$ cat src/rtl/pll_dig_loop_ctrl.sv
// PLL digital loop controller: frequency acquisition from DCO edge counts, then bang-bang PI phase tracking with lock detection.
// One-cycle latency (all outputs registered); no backpressure, runs every reference cycle.
module pll_dig_loop_ctrl #(
    parameter int CODE_W     = 10,
    parameter int CNT_W      = 8,
    parameter int INIT_CODE  = 512,
    parameter int KF         = 4,
    parameter int KP         = 2,
    parameter int KI         = 1,
    parameter int INT_W      = 12,
    parameter int FTOL       = 1,
    parameter int FLOCK_CNT  = 4,
    parameter int RELOCK_TOL = 4,
    parameter int LOCK_WIN   = 64
) (
    input  logic              clk,
    input  logic              rst,
    input  logic              enable,
    input  logic [CNT_W-1:0]  div_n,
    input  logic [CNT_W-1:0]  fb_cnt,
    input  logic              fb_cnt_valid,
    input  logic              pd_early,
    output logic [CODE_W-1:0] dco_code,
    output logic              locked,
    output logic [1:0]        state,
    output logic              code_sat
);

    typedef enum logic [1:0] {
        IDLE      = 2'd0,
        FREQ_ACQ  = 2'd1,
        PHASE_TRK = 2'd2,
        LOCKED    = 2'd3
    } state_t;

    localparam int SW    = CODE_W + INT_W + CNT_W + 4;
    localparam int WIN_W = $clog2(LOCK_WIN);
    localparam int TOL_W = $clog2(FLOCK_CNT + 1);

    localparam logic signed [SW-1:0] CODE_MAX = SW'(2**CODE_W - 1);
    localparam logic signed [SW-1:0] INT_MAX  = SW'(2**(INT_W-1) - 1);
    localparam logic signed [SW-1:0] INT_MIN  = SW'(-(2**(INT_W-1)));

    state_t                   state_q, state_nxt;
    logic [CODE_W-1:0]        code_q, code_nxt;
    logic                     sat_q, sat_nxt;
    logic                     locked_q;
    logic [CODE_W-1:0]        base_q, base_nxt;
    logic signed [INT_W-1:0]  integ_q, integ_nxt;
    logic [TOL_W-1:0]         tol_q, tol_nxt;
    logic [WIN_W-1:0]         win_q, win_nxt;
    logic [WIN_W:0]           tog_q, tog_nxt;
    logic                     prev_pd_q, prev_pd_nxt;
    logic                     prev_vld_q, prev_vld_nxt;

    logic signed [CNT_W:0]    ferr;
    logic [CNT_W:0]           ferr_mag;
    logic                     in_tol;
    logic                     lose_lock;
    logic signed [SW-1:0]     facq_sum;
    logic signed [SW-1:0]     e_s;
    logic signed [SW-1:0]     integ_sum;
    logic signed [SW-1:0]     integ_clip;
    logic signed [INT_W-1:0]  integ_trk;
    logic signed [SW-1:0]     trk_sum;
    logic [CODE_W-1:0]        facq_code, trk_code;
    logic                     facq_sat, trk_sat;
    logic [TOL_W-1:0]         tol_inc;
    logic                     tog_inc;
    logic [WIN_W:0]           tog_eval;
    logic                     wrap;

    // Returns {clamped_flag, code}; sign bit catches negative sums.
    function automatic logic [CODE_W:0] clamp_code(input logic signed [SW-1:0] v);
        if (v[SW-1])
            return {1'b1, {CODE_W{1'b0}}};
        else if (v > CODE_MAX)
            return {1'b1, {CODE_W{1'b1}}};
        else
            return {1'b0, v[CODE_W-1:0]};
    endfunction

    assign ferr      = $signed({1'b0, div_n}) - $signed({1'b0, fb_cnt});
    assign ferr_mag  = ferr[CNT_W] ? $unsigned(-ferr) : $unsigned(ferr);
    assign in_tol    = ferr_mag <= (CNT_W+1)'(FTOL);
    assign lose_lock = fb_cnt_valid && (ferr_mag > (CNT_W+1)'(RELOCK_TOL));

    assign facq_sum   = $signed(SW'({1'b0, code_q})) + SW'(ferr) * SW'(KF);
    assign e_s        = pd_early ? {SW{1'b1}} : SW'(1);
    assign integ_sum  = SW'(integ_q) + SW'(KI) * e_s;
    assign integ_clip = (integ_sum > INT_MAX) ? INT_MAX :
                        (integ_sum < INT_MIN) ? INT_MIN : integ_sum;
    assign integ_trk  = INT_W'(integ_clip);
    assign trk_sum    = $signed(SW'({1'b0, base_q})) + SW'(integ_trk) + SW'(KP) * e_s;

    assign {facq_sat, facq_code} = clamp_code(facq_sum);
    assign {trk_sat, trk_code}   = clamp_code(trk_sum);

    assign tol_inc  = tol_q + 1'b1;
    assign tog_inc  = prev_vld_q && (pd_early != prev_pd_q);
    assign tog_eval = tog_q + (WIN_W+1)'(tog_inc);
    assign wrap     = win_q == WIN_W'(LOCK_WIN - 1);

    always_comb begin
        state_nxt    = state_q;
        code_nxt     = code_q;
        sat_nxt      = 1'b0;
        base_nxt     = base_q;
        integ_nxt    = integ_q;
        tol_nxt      = tol_q;
        win_nxt      = win_q;
        tog_nxt      = tog_q;
        prev_pd_nxt  = prev_pd_q;
        prev_vld_nxt = prev_vld_q;

        if (!enable) begin
            state_nxt    = IDLE;
            code_nxt     = CODE_W'(INIT_CODE);
            integ_nxt    = '0;
            tol_nxt      = '0;
            win_nxt      = '0;
            tog_nxt      = '0;
            prev_vld_nxt = 1'b0;
        end else begin
            case (state_q)
                IDLE: state_nxt = FREQ_ACQ;
                FREQ_ACQ: begin
                    if (fb_cnt_valid) begin
                        code_nxt = facq_code;
                        sat_nxt  = facq_sat;
                        if (!in_tol) begin
                            tol_nxt = '0;
                        end else if (tol_inc == TOL_W'(FLOCK_CNT)) begin
                            state_nxt    = PHASE_TRK;
                            tol_nxt      = '0;
                            base_nxt     = facq_code;
                            integ_nxt    = '0;
                            win_nxt      = '0;
                            tog_nxt      = '0;
                            prev_vld_nxt = 1'b0;
                        end else begin
                            tol_nxt = tol_inc;
                        end
                    end
                end
                PHASE_TRK, LOCKED: begin
                    // Loss of lock pre-empts the window evaluation in the same cycle.
                    if (lose_lock) begin
                        state_nxt = FREQ_ACQ;
                        code_nxt  = facq_code;
                        sat_nxt   = facq_sat;
                        integ_nxt = '0;
                        tol_nxt   = '0;
                    end else begin
                        integ_nxt    = integ_trk;
                        code_nxt     = trk_code;
                        sat_nxt      = trk_sat;
                        prev_pd_nxt  = pd_early;
                        prev_vld_nxt = 1'b1;
                        win_nxt      = win_q + 1'b1;
                        tog_nxt      = tog_eval;
                        if (wrap) begin
                            tog_nxt = '0;
                            if (state_q == PHASE_TRK && tog_eval >= (WIN_W+1)'(LOCK_WIN/4))
                                state_nxt = LOCKED;
                            else if (state_q == LOCKED && tog_eval < (WIN_W+1)'(LOCK_WIN/8))
                                state_nxt = PHASE_TRK;
                        end
                    end
                end
                default: state_nxt = IDLE;
            endcase
        end
    end

    always_ff @(posedge clk) begin
        if (rst) begin
            state_q    <= IDLE;
            code_q     <= CODE_W'(INIT_CODE);
            sat_q      <= 1'b0;
            locked_q   <= 1'b0;
            base_q     <= '0;
            integ_q    <= '0;
            tol_q      <= '0;
            win_q      <= '0;
            tog_q      <= '0;
            prev_pd_q  <= 1'b0;
            prev_vld_q <= 1'b0;
        end else begin
            state_q    <= state_nxt;
            code_q     <= code_nxt;
            sat_q      <= sat_nxt;
            locked_q   <= (state_nxt == LOCKED);
            base_q     <= base_nxt;
            integ_q    <= integ_nxt;
            tol_q      <= tol_nxt;
            win_q      <= win_nxt;
            tog_q      <= tog_nxt;
            prev_pd_q  <= prev_pd_nxt;
            prev_vld_q <= prev_vld_nxt;
        end
    end

    assign dco_code = code_q;
    assign locked   = locked_q;
    assign state    = state_q;
    assign code_sat = sat_q;

endmodule
$ cat config.mk
export PLATFORM = asap7
export DESIGN_NAME = pll_dig_loop_ctrl
export DESIGN_NICKNAME = d
export VERILOG_FILES = /design/src/rtl/pll_dig_loop_ctrl.sv
export SDC_FILE = /design/constraint.sdc
export NUM_CORES = 1
export LEC_CHECK = 0
export ABC_AREA = 0
export ABC_CLOCK_PERIOD_IN_PS = 2810
export BUFFER_PORTS_ARGS = -buffer_cell BUFx2_ASAP7_75t_R
export CORE_ASPECT_RATIO = 2
export CORE_MARGIN = 2
export CORE_UTILIZATION = 67
export CORNER = WC
export CTS_CLUSTER_DIAMETER = 25
export CTS_CLUSTER_SIZE = 40
export DETAILED_ROUTE_END_ITERATION = 8
export PLACE_DENSITY = 0.88
export SKIP_CTS_REPAIR_TIMING = 1
export SYNTH_ARGS = -nofsm -noshare
export SYNTH_HDL_FRONTEND = slang
export SYNTH_SLANG_ARGS = --single-unit
$ cat constraint.sdc
# times in ps, capacitances in fF
create_clock -name clk -period 2810 [get_ports clk]
set_input_delay 421.5 -clock clk [delete_from_list [all_inputs] [get_ports clk]]
set_output_delay 421.5 -clock clk [all_outputs]
set_load 2 [all_outputs]
After elaboration in Yosys (flattened, before gate mapping)
Index checks and enable logic that the tools add are counted.

storage, ports and cells
  register bits = 54
  input port bits = 21
  output and inout port bits = 14
  logic and storage cells = 105

operators by class
  add/sub/neg operators = 9
  $lt $le $gt $ge = 8
  eq/ne operators = 12
  multiplexer cells = 49
  bitwise gates (word level) = 2
  reductions and logical operators = 14

operators with widths
  cell                                                                                number
  12-bit 2-to-1 mux                                                                   6
  11-bit 2-to-1 mux                                                                   4
  7-bit 2-to-1 mux                                                                    5
  12-bit by 34-bit adder with 34-bit output                                           1
  13-bit by 34-bit adder with 34-bit output                                           1
  34-bit by 11-bit greater-than comparator with 1-bit output (second input constant)  1
  34-bit by 12-bit greater-than comparator with 1-bit output (second input constant)  1
  34-bit by 12-bit < comparator with 1-bit output (second input constant)             1
  34-bit 2-to-1 mux                                                                   1
  6-bit 2-to-1 mux                                                                    4
  12-bit one-hot mux with 2 select lines                                              1
  10-bit 2-to-1 mux                                                                   2
  10-bit one-hot mux with 2 select lines                                              1
  2-bit 2-to-1 mux                                                                    8
  7-bit one-hot mux with 2 select lines                                               1
  11-bit by 12-bit adder with 13-bit output                                           1
  11-bit by 11-bit adder with 12-bit output                                           1
  12-bit by 11-bit greater-than comparator with 1-bit output (second input constant)  1
  3-bit 2-to-1 mux                                                                    4
  6-bit one-hot mux with 2 select lines                                               1
  2-bit inequality test (second input constant)                                       5
  5-bit AND reduction                                                                 2
  9-bit by 3-bit greater-than comparator with 1-bit output (second input constant)    1
  9-bit by 1-bit less-or-equal comparator with 1-bit output (second input constant)   1
  other kinds (25)                                                                    39

Logic depth before layout (Yosys ltp)
Gate-level depths: netlist of run 1.

  depth after elaboration = 12
  gate-level depth with buffers = 22
  gate-level depth less buffers = 20

Least setup slack after synthesis of run 1
No wires, ideal clock.

  path kind = input to register
  start = input pd_early
  end = register code_q[0] (netlist: dco_code[0])
  setup time = 28.4 ps
  data arrival time = 1503.2 ps
  data required time = 2781.6 ps
  setup slack = 1278.4 ps
  stages = 21
  buffers on the path = 2
  path through = FAx1 > OR4x1 > AOI21x1 > OA211x2 > OR2x2 > BUFx2 > OA21x2 > BUFx2 > AO21x1 > FAx1 > FAx1 > MAJx2 > AO221x1 > AND2x2 > MAJx2 > AO221x1 > AO32x1 > AND2x2 > XNOR2x1 > AOI21x1 > OA21x2

between the ends
  word-level cells in the longest chain between the ends = 12
  elaborated cells on any way between the ends = 13
  those cells by class = add/sub (3); order compare (3); mux (7)

ends and longest elaborated chain
  what                                                        line  source
  from (decl)                                                 22    input logic pd_early,
  34-bit 2-to-1 mux *                                         89    assign e_s = pd_early ? {SW{1'b1}} : SW'(1);
  12-bit by 34-bit adder with 34-bit output                   90    assign integ_sum = SW'(integ_q) + SW'(KI) * e_s;
  34-bit by 12-bit < comparator with 1-bit output             92    (integ_sum < INT_MIN) ? INT_MIN : integ_sum;
  12-bit 2-to-1 mux                                           92
  12-bit 2-to-1 mux                                           91    assign integ_clip = (integ_sum > INT_MAX) ? INT_MAX :
  11-bit by 12-bit adder with 13-bit output                   94    assign trk_sum = $signed(SW'({1'b0, base_q})) + SW'(integ_trk) + SW'(KP) * e_s;
  13-bit by 34-bit adder with 34-bit output *                 94
  34-bit by 11-bit greater-than comparator with 1-bit output  77    else if (v > CODE_MAX)
  11-bit 2-to-1 mux                                           77
  11-bit 2-to-1 mux *                                         75    if (v[SW-1])
  10-bit 2-to-1 mux *                                         148   if (lose_lock) begin
  10-bit one-hot mux with 2 select lines *                    125   case (state_q)
  to (signal assigned)                                        179   code_q <= CODE_W'(INIT_CODE);
  to (signal assigned)                                        191   code_q <= code_nxt;
  to (decl)                                                   45    logic [CODE_W-1:0] code_q, code_nxt;

Mark *: on every way between the ends. The rest lies on a longest branch, timed or not.
A chain may end at the register's enable or synchronous reset.

Worst setup path after layout of run 1
  start = input pd_early
  end = register code_q[7] (netlist: dco_code[7])

The elaborated chain is that of the path after synthesis.

==> results of run 1 <==
## routing by layer
| layer | vias up | wire length, µm |
|---|---|---|
| M6 | 2 | 0 |
| M5 | 2 | 88 |
| M4 | 63 | 106 |
| M2 | 3136 | 464 |
| M7 | - | 1 |
| M1 | 2138 | - |
| M3 | 344 | 1040 |
## placed cells by master (no fill, tap or decap), drive strengths merged
cell type    n
OAI21       11
OR5          3
AO22         1
AND2        30
AOI211       8
INV        100
BUF         42
OR4         11
AOI221       5
AO21        51
AO211        5
OA31         2
AO221        9
DFFHQN      54
OA211       21
OA221        2
AND3        23
OA22         1
NAND3        4
FA          20
MAJ         19
OR3         15
NOR3         4
NAND2       26
AND4         8
AO32        16
XNOR2       33
OA21        29
AOI22        1
AOI21       22
XOR2        17
AO31         5
AND5         4
CKINVDC      1
NOR2        17
OR2         13
OAI22        1
## power by group
group          leakage (nW)  internal, mW  total, mW  switching, mW
combinational           771       0.00872     0.0196         0.0101
sequential              137        0.0179     0.0181       0.000102
clock                  21.6       0.00574     0.0121        0.00633
total                   929        0.0323     0.0498         0.0165
## flip-flops by register name (all words and copies together), names as in the netlist
name and flops:
locked 1, state 2, prev_vld_q 1, code_sat 1, base_q 10, tog_q 7
prev_pd_q 1, dco_code 10, tol_q 3, win_q 6, integ_q 12
## critical path, stage by stage
cell and delay (ps):
BUFx2 71, BUFx2 133, NOR2x1 48, AO21x1 39, OA211x2 62, OR2x2 62, OR3x1 78, AO21x1 53
FAx1 137, FAx1 88, MAJx2 68, AO221x1 53, AND2x2 37, MAJx2 48, AO221x1 51, AO32x1 50
AND2x2 36, XNOR2x1 55, AOI21x1 45, OA21x2 44
## area by class of cell
| cell class | instances | area [µm²] |
|---|---|---|
| clock inverters | 2 | 0.423 |
| multi-input cells | 437 | 52.9 |
| well taps | 110 | 3.21 |
| flip-flops and latches | 54 | 15.7 |
| inverters | 99 | 4.34 |
| fillers | 551 | 31.3 |
| clock buffers | 6 | 0.948 |
| repair buffers | 36 | 2.62 |
## worst max path at each step
stage	from	end	slack [ps]
after global placement	pd_early	dco_code[7]	1128
final	pd_early	dco_code[7]	1188
after global routing	pd_early	dco_code[5]	1158
after floorplan	pd_early	dco_code[0]	1278
after detailed placement	pd_early	dco_code[7]	1105
after CTS	pd_early	dco_code[7]	1202
## cells by family after synthesis
logic type,share of synthesized area (%)
AO/OA/AOI/OAI,30.2
flip-flops,20.5
adder cells (fa/ha/maj),8.57
AND/OR/NAND/NOR,19.7
buffers and inverters,10.5
XOR/XNOR,10.5
==> out/results.tsv, run 1 <==
stage	metric	value	unit
clock_network	Clock Pin Slew Worst Setup and Hold Paths	51	ps
timing	RSZ-0062 raised after global routing	false	
synth	Commonest cells post-synth	INVx1, DFFHQNx1, AO21x1	
final_layout	Final Util	71.9	%
global_routing	pin count of the biggest net entering global routing	31	
global_routing	gr usage total	9.12	%
synth	Synth area leader	DFFHQNx1	
worst_setup_path	CP required	2879	ps
hold_path	hold_sp	tol_q[2]	
timing	final hold violations	0	
placement	IO Port Bufs	34	
worst_setup_path	CP Capture Type	flip-flop	
synth	Async SR Flop Fraction	0	%
worst_setup_path	crit start category	primary input	
route	vias per cell	7.64	
timing	number of setup violations in the final report	0	
synth	Area contributors post-synth	DFFHQNx1, XNOR2x2, AO21x1	
global_routing	global-route wire length before repair	2660	µm
final_layout	share of layout cells above drive strength 1	35.5	%
floorplan	core area	111	µm²
final_layout	ant diodes	0	
synth	count leader, synth	INVx1	
worst_setup_path	Max Fanout on Critical Path	20	
power	VDD IR-drop max	0.229	mV
clock_network	Skew-Pair Late Insertion Delay	90	ps
synth	post-synthesis register bit count	54	
hold_path	Hold Path Sink	tol_q[2]	
floorplan	Core Rows	55	
synth	sequential fraction of the synthesis area	20.5	%
route	Wirelength per Cell	2.28	µm
final_layout	Final Cell Area	80.2	µm²
timing	hold_ws	84.4	ps
floorplan	die span in y	19.1	µm
clock_network	CTS Root Cell	BUFx4	
floorplan	Initial Utilization	68.8	%
worst_setup_path	r2r startpoint	integ_q[0]	
floorplan	DIE WIDTH	11.6	µm
placement	Placed Instances	736	
placement	cell area after placement	78.8	µm²
final_layout	non-filler cells, final	744	
global_routing	Top Usage Layer GRT	M3	
final_layout	area delta synth->final	4.54	%
route	drt first pass iters	4	
worst_setup_path	r2r worst-path depth	20	
global_routing	GR Util M2	14.3	%
global_routing	global route overflow	0	
floorplan	# IOs	35	
synth	Net Count, Synth	676	
timing	setup ws final	1188	ps
placement	Post-Place Worst Slack	1105	ps
timing	crit share post-route	57.7	%
power	Final Power	0.0498	mW
synth	warnings from Yosys	1	
floorplan	die area	221	µm²
flow_run	Max-cap violations	0	
timing	minimum clock period	1622	ps
synth	share of the synthesized area in the top cell type	20.5	%
timing	top achievable clock speed	616	MHz
global_routing	number of global-route vias before repair	5549	
worst_setup_path	R2R setup slack	1489	ps
synth	Synth Flop Type	DFFHQNx1	
clock_network	CTS tree	built	
route	First DRT Iteration DRCs	173	
global_routing	Global Route M3 Usage	24.1	%
placement	Final Wtd Congestion	0.597	
synth	Mapped Area	76.7	µm²
hold_path	hold-critical path depth	1	
power	Leakage	929	nW
route	routed via count	5685	
synth	Cells after Synth	635	
timing	worst-margin pin slew	265	ps
synth	Syn Area/Cell	0.121	µm²
clock_network	CTS Sinks	54	
route	DRT antenna net count	0	
power	pwr dens	621	nW/µm²
placement	DP HPWL	1400	µm
route	DRC viols	0	
outcome	outcome	completed	
timing	Slew HR	17.3	%
clock_network	CTS buffer count	5	
worst_setup_path	kind of critical path	primary input to flip-flop	
clock_network	htree depth	2	
route	final wirelength	1700	µm
timing	fin. max-slew vios	0	
timing	Worst Clk Skew	8.55	ps
hold_path	worst hold path class	flip-flop to flip-flop	
synth	Yosys cell types	45	
worst_setup_path	arrival time at the worst endpoint	1691	ps
timing	setup tns final	0	ps
global_routing	M4 usage	1.18	%
worst_setup_path	r2r endpoint	dco_code[7]	
final_layout	Final nets	674	
clock_network	clk buf depth	2	
No activity file was read; power rests on OpenSTA's default activity.
==> inputs of run 2 (changes only) <==
--- a/config.mk
+++ b/config.mk
@@ -6,16 +6,16 @@
 export NUM_CORES = 1
 export LEC_CHECK = 0
 export ABC_AREA = 0
-export ABC_CLOCK_PERIOD_IN_PS = 2810
+export ABC_CLOCK_PERIOD_IN_PS = 1620
 export BUFFER_PORTS_ARGS = -buffer_cell BUFx2_ASAP7_75t_R
 export CORE_ASPECT_RATIO = 2
 export CORE_MARGIN = 2
-export CORE_UTILIZATION = 67
+export CORE_UTILIZATION = 62
 export CORNER = WC
 export CTS_CLUSTER_DIAMETER = 25
 export CTS_CLUSTER_SIZE = 40
 export DETAILED_ROUTE_END_ITERATION = 8
-export PLACE_DENSITY = 0.88
+export PLACE_DENSITY = 0.83
 export SKIP_CTS_REPAIR_TIMING = 1
 export SYNTH_ARGS = -nofsm -noshare
 export SYNTH_HDL_FRONTEND = slang
==> constraint.sdc (replaced) <==
# times in ps, capacitances in fF
create_clock -name clk -period 1620 [get_ports clk]
set_input_delay 243 -clock clk [delete_from_list [all_inputs] [get_ports clk]]
set_output_delay 243 -clock clk [all_outputs]
set_load 2 [all_outputs]
==> run 2 against run 1 <==
Net effect:
- design area barely moved
- flip-flop and latch count unchanged
- register-to-register slack got worse by 1200 ps
- sequential power increased by 73%
- clock power is 44% higher
- critical endpoint is now dco_code[3]
- largest power group unchanged
- highest routed layer is now M5
==> out/results.tsv, run 2 (synthesized netlist as in run 1, its figures left out) <==
stage	metric	value	unit
clock_network	htree depth	2	
route	Wirelength per Cell	2.24	µm
global_routing	pin count of the biggest net entering global routing	31	
clock_network	CTS Root Cell	BUFx4	
timing	number of setup violations in the final report	0	
worst_setup_path	Crit-path slowest cell	FAx1	
clock_network	CTS tree	built	
floorplan	# IOs	35	
worst_setup_path	R2R setup slack	294	ps
final_layout	most common cell after layout, fill and taps aside	INVx1	
clock_network	CTS buffer count	5	
timing	top achievable clock speed	688	MHz
floorplan	die area	234	µm²
route	final wirelength	1690	µm
route	vias per cell	7.54	
floorplan	die span in y	19.7	µm
clock_network	Clock Pin Slew Worst Setup and Hold Paths	53	ps
global_routing	gr usage total	8.71	%
power	Leakage	927	nW
route	drt first pass iters	4	
placement	IO Port Bufs	34	
timing	worst-margin pin slew	244	ps
hold_path	worst hold path class	flip-flop to flip-flop	
floorplan	DIE WIDTH	11.9	µm
route	DRC viols	0	
timing	RSZ-0062 raised after global routing	false	
clock_network	CTS Sinks	54	
worst_setup_path	CP required	1689	ps
worst_setup_path	CP Capture Type	flip-flop	
worst_setup_path	kind of critical path	primary input to flip-flop	
flow_run	Max-cap violations	0	
timing	Slew HR	23.6	%
power	pwr dens	1020	nW/µm²
final_layout	Final nets	678	
power	VDD IR-drop max	0.406	mV
placement	DP HPWL	1380	µm
final_layout	ant diodes	0	
worst_setup_path	crit start category	primary input	
timing	fin. max-slew vios	0	
floorplan	core area	120	µm²
global_routing	global-route wire length before repair	2630	µm
floorplan	Initial Utilization	64.1	%
route	First DRT Iteration DRCs	139	
timing	setup ws final	167	ps
worst_setup_path	cells along the critical path	BUFx2 -> INVx1 -> BUFx2 -> AOI21x1 -> OA211x2 -> OR2x2 -> OR3x1 -> AO21x1 -> FAx1 -> FAx1 -> MAJx2 -> AO221x1 -> AND2x2 -> MAJx2 -> AO221x1 -> AO32x1 -> AND2x2 -> XNOR2x1 -> AOI21x1 -> OA21x2	
timing	crit share post-route	89.7	%
final_layout	Fill cells	640	
floorplan	Core Rows	57	
final_layout	most frequent cells in the layout	INVx1, DFFHQNx1, AO21x1, BUFx2, XNOR2x2	
final_layout	share of layout cells above drive strength 1	35.9	%
final_layout	area delta synth->final	4.64	%
outcome	outcome	completed	
final_layout	Final Util	67.1	%
worst_setup_path	CP max stage delay	141	ps
route	DRT antenna net count	0	
worst_setup_path	Max Fanout on Critical Path	22	
timing	final hold violations	0	
timing	setup tns final	0	ps
timing	Worst Clk Skew	8.64	ps
global_routing	number of global-route vias before repair	5352	
timing	minimum clock period	1453	ps
final_layout	max reg flops	12	
global_routing	global route overflow	0	
worst_setup_path	arrival time at the worst endpoint	1523	ps
route	routed via count	5669	
clock_network	Skew-Pair Late Insertion Delay	91	ps
placement	Final Wtd Congestion	0.599	
final_layout	Top reg by flops	integ_q	
clock_network	clk buf depth	2	
power	Final Power	0.0822	mW
placement	Post-Place Worst Slack	84.7	ps
run 2: cell types whose count changed in the layout (fill, tap and decap cells not counted), sizes merged:
cell,before,now
BUF,42,45
INV,100,101
run 2: stage by stage:
stage / instances / hold WS [ps] / cell area [µm²]
3_5_place_dp: 744 / 83.2 / 79.2
2_1_floorplan: 635 / 76.1 / 76.7
6_report: 752 / 83.6 / 80.3
4_1_cts: 752 / 83.7 / 80.3
5_1_grt: 752 / 88.3 / 80.3
3_3_place_gp: 744 / 82.8 / 79.2
run 2: worst max-delay path, delay by kind of cell:
family,cells,cell delay [ps]
buffers and inverters,3,267
xor gates and xnor gates,1,57
adders and majority gates,4,344
and+or+nand+nor,4,214
AOI/OAI and AO/OA,8,388
run 2: final cells by class:
type	count	area, µm²	share of cell area [%]
Timing Repair Buffer	40	2.92	3.63
Tap cell	114	3.32	4.14
Inverter	99	4.34	5.41
Clock inverter	3	0.525	0.654
Clock buffer	5	0.510	0.636
Sequential cell	54	15.7	19.6
Multi-Input combinational cell	437	52.9	65.9
run 2: worst paths after layout:
path | startpoint | end | depth (start not counted)
hold reg to reg | tol_q[2] | tol_q[2] | 1
setup reg to reg | integ_q[0] | dco_code[3] | 20
hold / removal | tol_q[2] | tol_q[2] | 1
setup / recovery | pd_early | dco_code[3] | 20
run 2: routing by layer:
| layer | up-vias | GRT usage, % | routed length, µm |
|---|---|---|---|
| M1 | 2144 | - | - |
| M2 | 3146 | 14.6 | 477 |
| M3 | 326 | 22.6 | 1040 |
| M4 | 53 | 1.13 | 109 |
| M5 | 0 | 2.71 | 62 |
| M6 | 0 | 0 | 0 |
| M7 | - | 0 | 0 |
run 2: power breakdown:
group / leakage, nW / internal, mW / total [mW] / switching (mW)
Clock: 14.6 / 0.00564 / 0.0174 / 0.0117
Sequential: 137 / 0.0310 / 0.0313 / 0.000168
Combinational: 775 / 0.0152 / 0.0335 / 0.0176
Total: 927 / 0.0519 / 0.0822 / 0.0294
==> inputs of run 3 (changes only) <==
--- a/config.mk
+++ b/config.mk
@@ -10,12 +10,13 @@
 export BUFFER_PORTS_ARGS = -buffer_cell BUFx2_ASAP7_75t_R
 export CORE_ASPECT_RATIO = 2
 export CORE_MARGIN = 2
-export CORE_UTILIZATION = 62
+export CORE_UTILIZATION = 63
 export CORNER = WC
+export CTS_BUF_LIST = BUFx4_ASAP7_75t_R BUFx8_ASAP7_75t_R
 export CTS_CLUSTER_DIAMETER = 25
 export CTS_CLUSTER_SIZE = 40
 export DETAILED_ROUTE_END_ITERATION = 8
-export PLACE_DENSITY = 0.83
+export PLACE_DENSITY = 0.84
 export SKIP_CTS_REPAIR_TIMING = 1
 export SYNTH_ARGS = -nofsm -noshare
 export SYNTH_HDL_FRONTEND = slang
==> run 3 against run 2 <==
Net effect:
- critical path depth did not move
- clock power about the same
- combinational power about the same
- non-clock buffer count down 1
- first-iteration DRC count shrank 17%
- die area shrank 1.2%
- worst hold slack worse by 1.5 ps
- clock skew fell by 0.47 ps
- count of clock-buffer cells in the layout did not move
- register-to-register slack improved by 15 ps
- wire length up 0.12%
- global-route usage about the same
- critical path type unchanged
- largest power group unchanged
- highest routed layer unchanged
==> out/results.tsv, run 3 (synthesized netlist as in run 1, its figures left out) <==
stage	metric	value	unit
final_layout	ant diodes	0	
route	Wirelength per Cell	2.25	µm
timing	Slew HR	21.0	%
route	DRT antenna net count	0	
clock_network	CTS tree	built	
route	drt first pass iters	4	
global_routing	pin count of the biggest net entering global routing	31	
route	vias per cell	7.45	
clock_network	clk buf depth	2	
timing	number of setup violations in the final report	0	
placement	DP HPWL	1400	µm
global_routing	global route overflow	0	
power	Leakage	925	nW
timing	top achievable clock speed	699	MHz
final_layout	Final nets	677	
power	pwr dens	1030	nW/µm²
power	VDD IR-drop max	0.604	mV
worst_setup_path	kind of critical path	primary input to flip-flop	
floorplan	die area	231	µm²
placement	cell area after placement	79.2	µm²
route	First DRT Iteration DRCs	115	
global_routing	gr usage total	8.67	%
final_layout	share of layout cells above drive strength 1	35.8	%
final_layout	Top reg by flops	integ_q	
timing	crit share post-route	88.4	%
final_layout	most common cell after layout, fill and taps aside	INVx1	
placement	IO Port Bufs	34	
timing	final hold violations	0	
final_layout	multi-input logic area	52.9	µm²
clock_network	Clock Pin Slew Worst Setup and Hold Paths	55	ps
clock_network	htree depth	2	
route	final wirelength	1690	µm
hold_path	worst hold path class	flip-flop to flip-flop	
floorplan	die span in y	19.6	µm
timing	minimum clock period	1431	ps
worst_setup_path	CP max stage delay	143	ps
final_layout	Fill cells	587	
outcome	outcome	completed	
floorplan	core area	119	µm²
worst_setup_path	arrival time at the worst endpoint	1501	ps
timing	RSZ-0062 raised after global routing	false	
worst_setup_path	Crit-path slowest cell	FAx1	
final_layout	Final Cell Area	80.2	µm²
placement	Final Wtd Congestion	0.597	
worst_setup_path	CP Capture Type	flip-flop	
floorplan	Core Rows	57	
worst_setup_path	CP required	1690	ps
final_layout	most frequent cells in the layout	INVx1, DFFHQNx1, AO21x1, BUFx2, XNOR2x2	
final_layout	max reg flops	12	
timing	worst-margin pin slew	253	ps
clock_network	CTS Sinks	54	
flow_run	Max-cap violations	0	
clock_network	Skew-Pair Late Insertion Delay	92	ps
final_layout	Seq. cell area	15.7	µm²
clock_network	CTS buffer count	5	
global_routing	number of global-route vias before repair	5264	
timing	fin. max-slew vios	0	
final_layout	area delta synth->final	4.54	%
timing	Worst Clk Skew	8.17	ps
worst_setup_path	crit start category	primary input	
worst_setup_path	Max Fanout on Critical Path	23	
route	routed via count	5595	
route	DRC viols	0	
floorplan	DIE WIDTH	11.8	µm
clock_network	CTS Root Cell	BUFx4	
worst_setup_path	cells along the critical path	BUFx2 -> INVx1 -> BUFx2 -> AOI21x1 -> OA211x2 -> OR2x2 -> OR3x1 -> AO21x1 -> FAx1 -> FAx1 -> MAJx2 -> AO221x1 -> AND2x2 -> MAJx2 -> AO221x1 -> AO32x1 -> AND2x2 -> XNOR2x1 -> AOI21x1 -> OA21x2	
floorplan	# IOs	35	
timing	setup tns final	0	ps
floorplan	Initial Utilization	64.5	%
global_routing	global-route wire length before repair	2620	µm
==> run 3: cell count changes in the layout (fill, tap and decap cells not counted) <==
cell | previous run | this run
BUFx2 | 40 | 39
==> run 3: per-layer routing <==
metal	routed length [µm]	global-route usage, %	part of all wire, %
M5	92	3.52	5.5
M7	0	0	0
M4	91	1.22	5.4
M6	0	0	0
M2	468	13.7	28
M3	1030	22.5	61
==> run 3: report_power, final <==
group / internal (mW) / switching, mW / total [mW] / leakage [nW]
registers: 0.0310 / 0.000175 / 0.0313 / 137
logic: 0.0152 / 0.0176 / 0.0336 / 774
clock network: 0.00565 / 0.0120 / 0.0176 / 14.6
total: 0.0519 / 0.0298 / 0.0825 / 925
==> run 3: worst paths after layout <==
path	startpoint	end	slack (ps)	cells past startpoint
min reg2reg	tol_q[2]	tol_q[2]	82	1
max	pd_early	dco_code[1]	189	20
max reg2reg	integ_q[0]	dco_code[1]	309	20
min	tol_q[2]	tol_q[2]	82	1
==> run 3: worst max-delay path, delay by kind of cell <==
kind,cells,cell delay [ps]
AOI/OAI and AO/OA,8,389
buffers and inverters,3,247
adders and majority gates,4,346
xor gates and xnor gates,1,56
and+or+nand+nor,4,212
==> run 3: stage by stage <==
step | setup slack [ps] | cells | util (%) | power (mW) | hold WS (ps)
after floorplan | 267 | 635 | - | 0.0615 | 76.1
after global placement | 136 | 743 | 66.6 | 0.0655 | 81.4
after detailed placement | 111 | 743 | 66.6 | 0.0659 | 81.2
after CTS | 201 | 751 | 67.5 | 0.0823 | 81.7
after global routing | 157 | 751 | 67.5 | 0.0846 | 84.7
final | 189 | 751 | 67.5 | 0.0825 | 82.1
==> run 3: cell type report <==
| cell class | count | share of cell area [%] |
|---|---|---|
| clock inverter | 3 | 0.655 |
| timing repair buffer | 39 | 3.55 |
| clock buffer | 5 | 0.636 |
| inverter | 99 | 5.42 |
| sequential | 54 | 19.6 |
| multi-input combinational | 437 | 66.0 |
| tap | 114 | 4.15 |
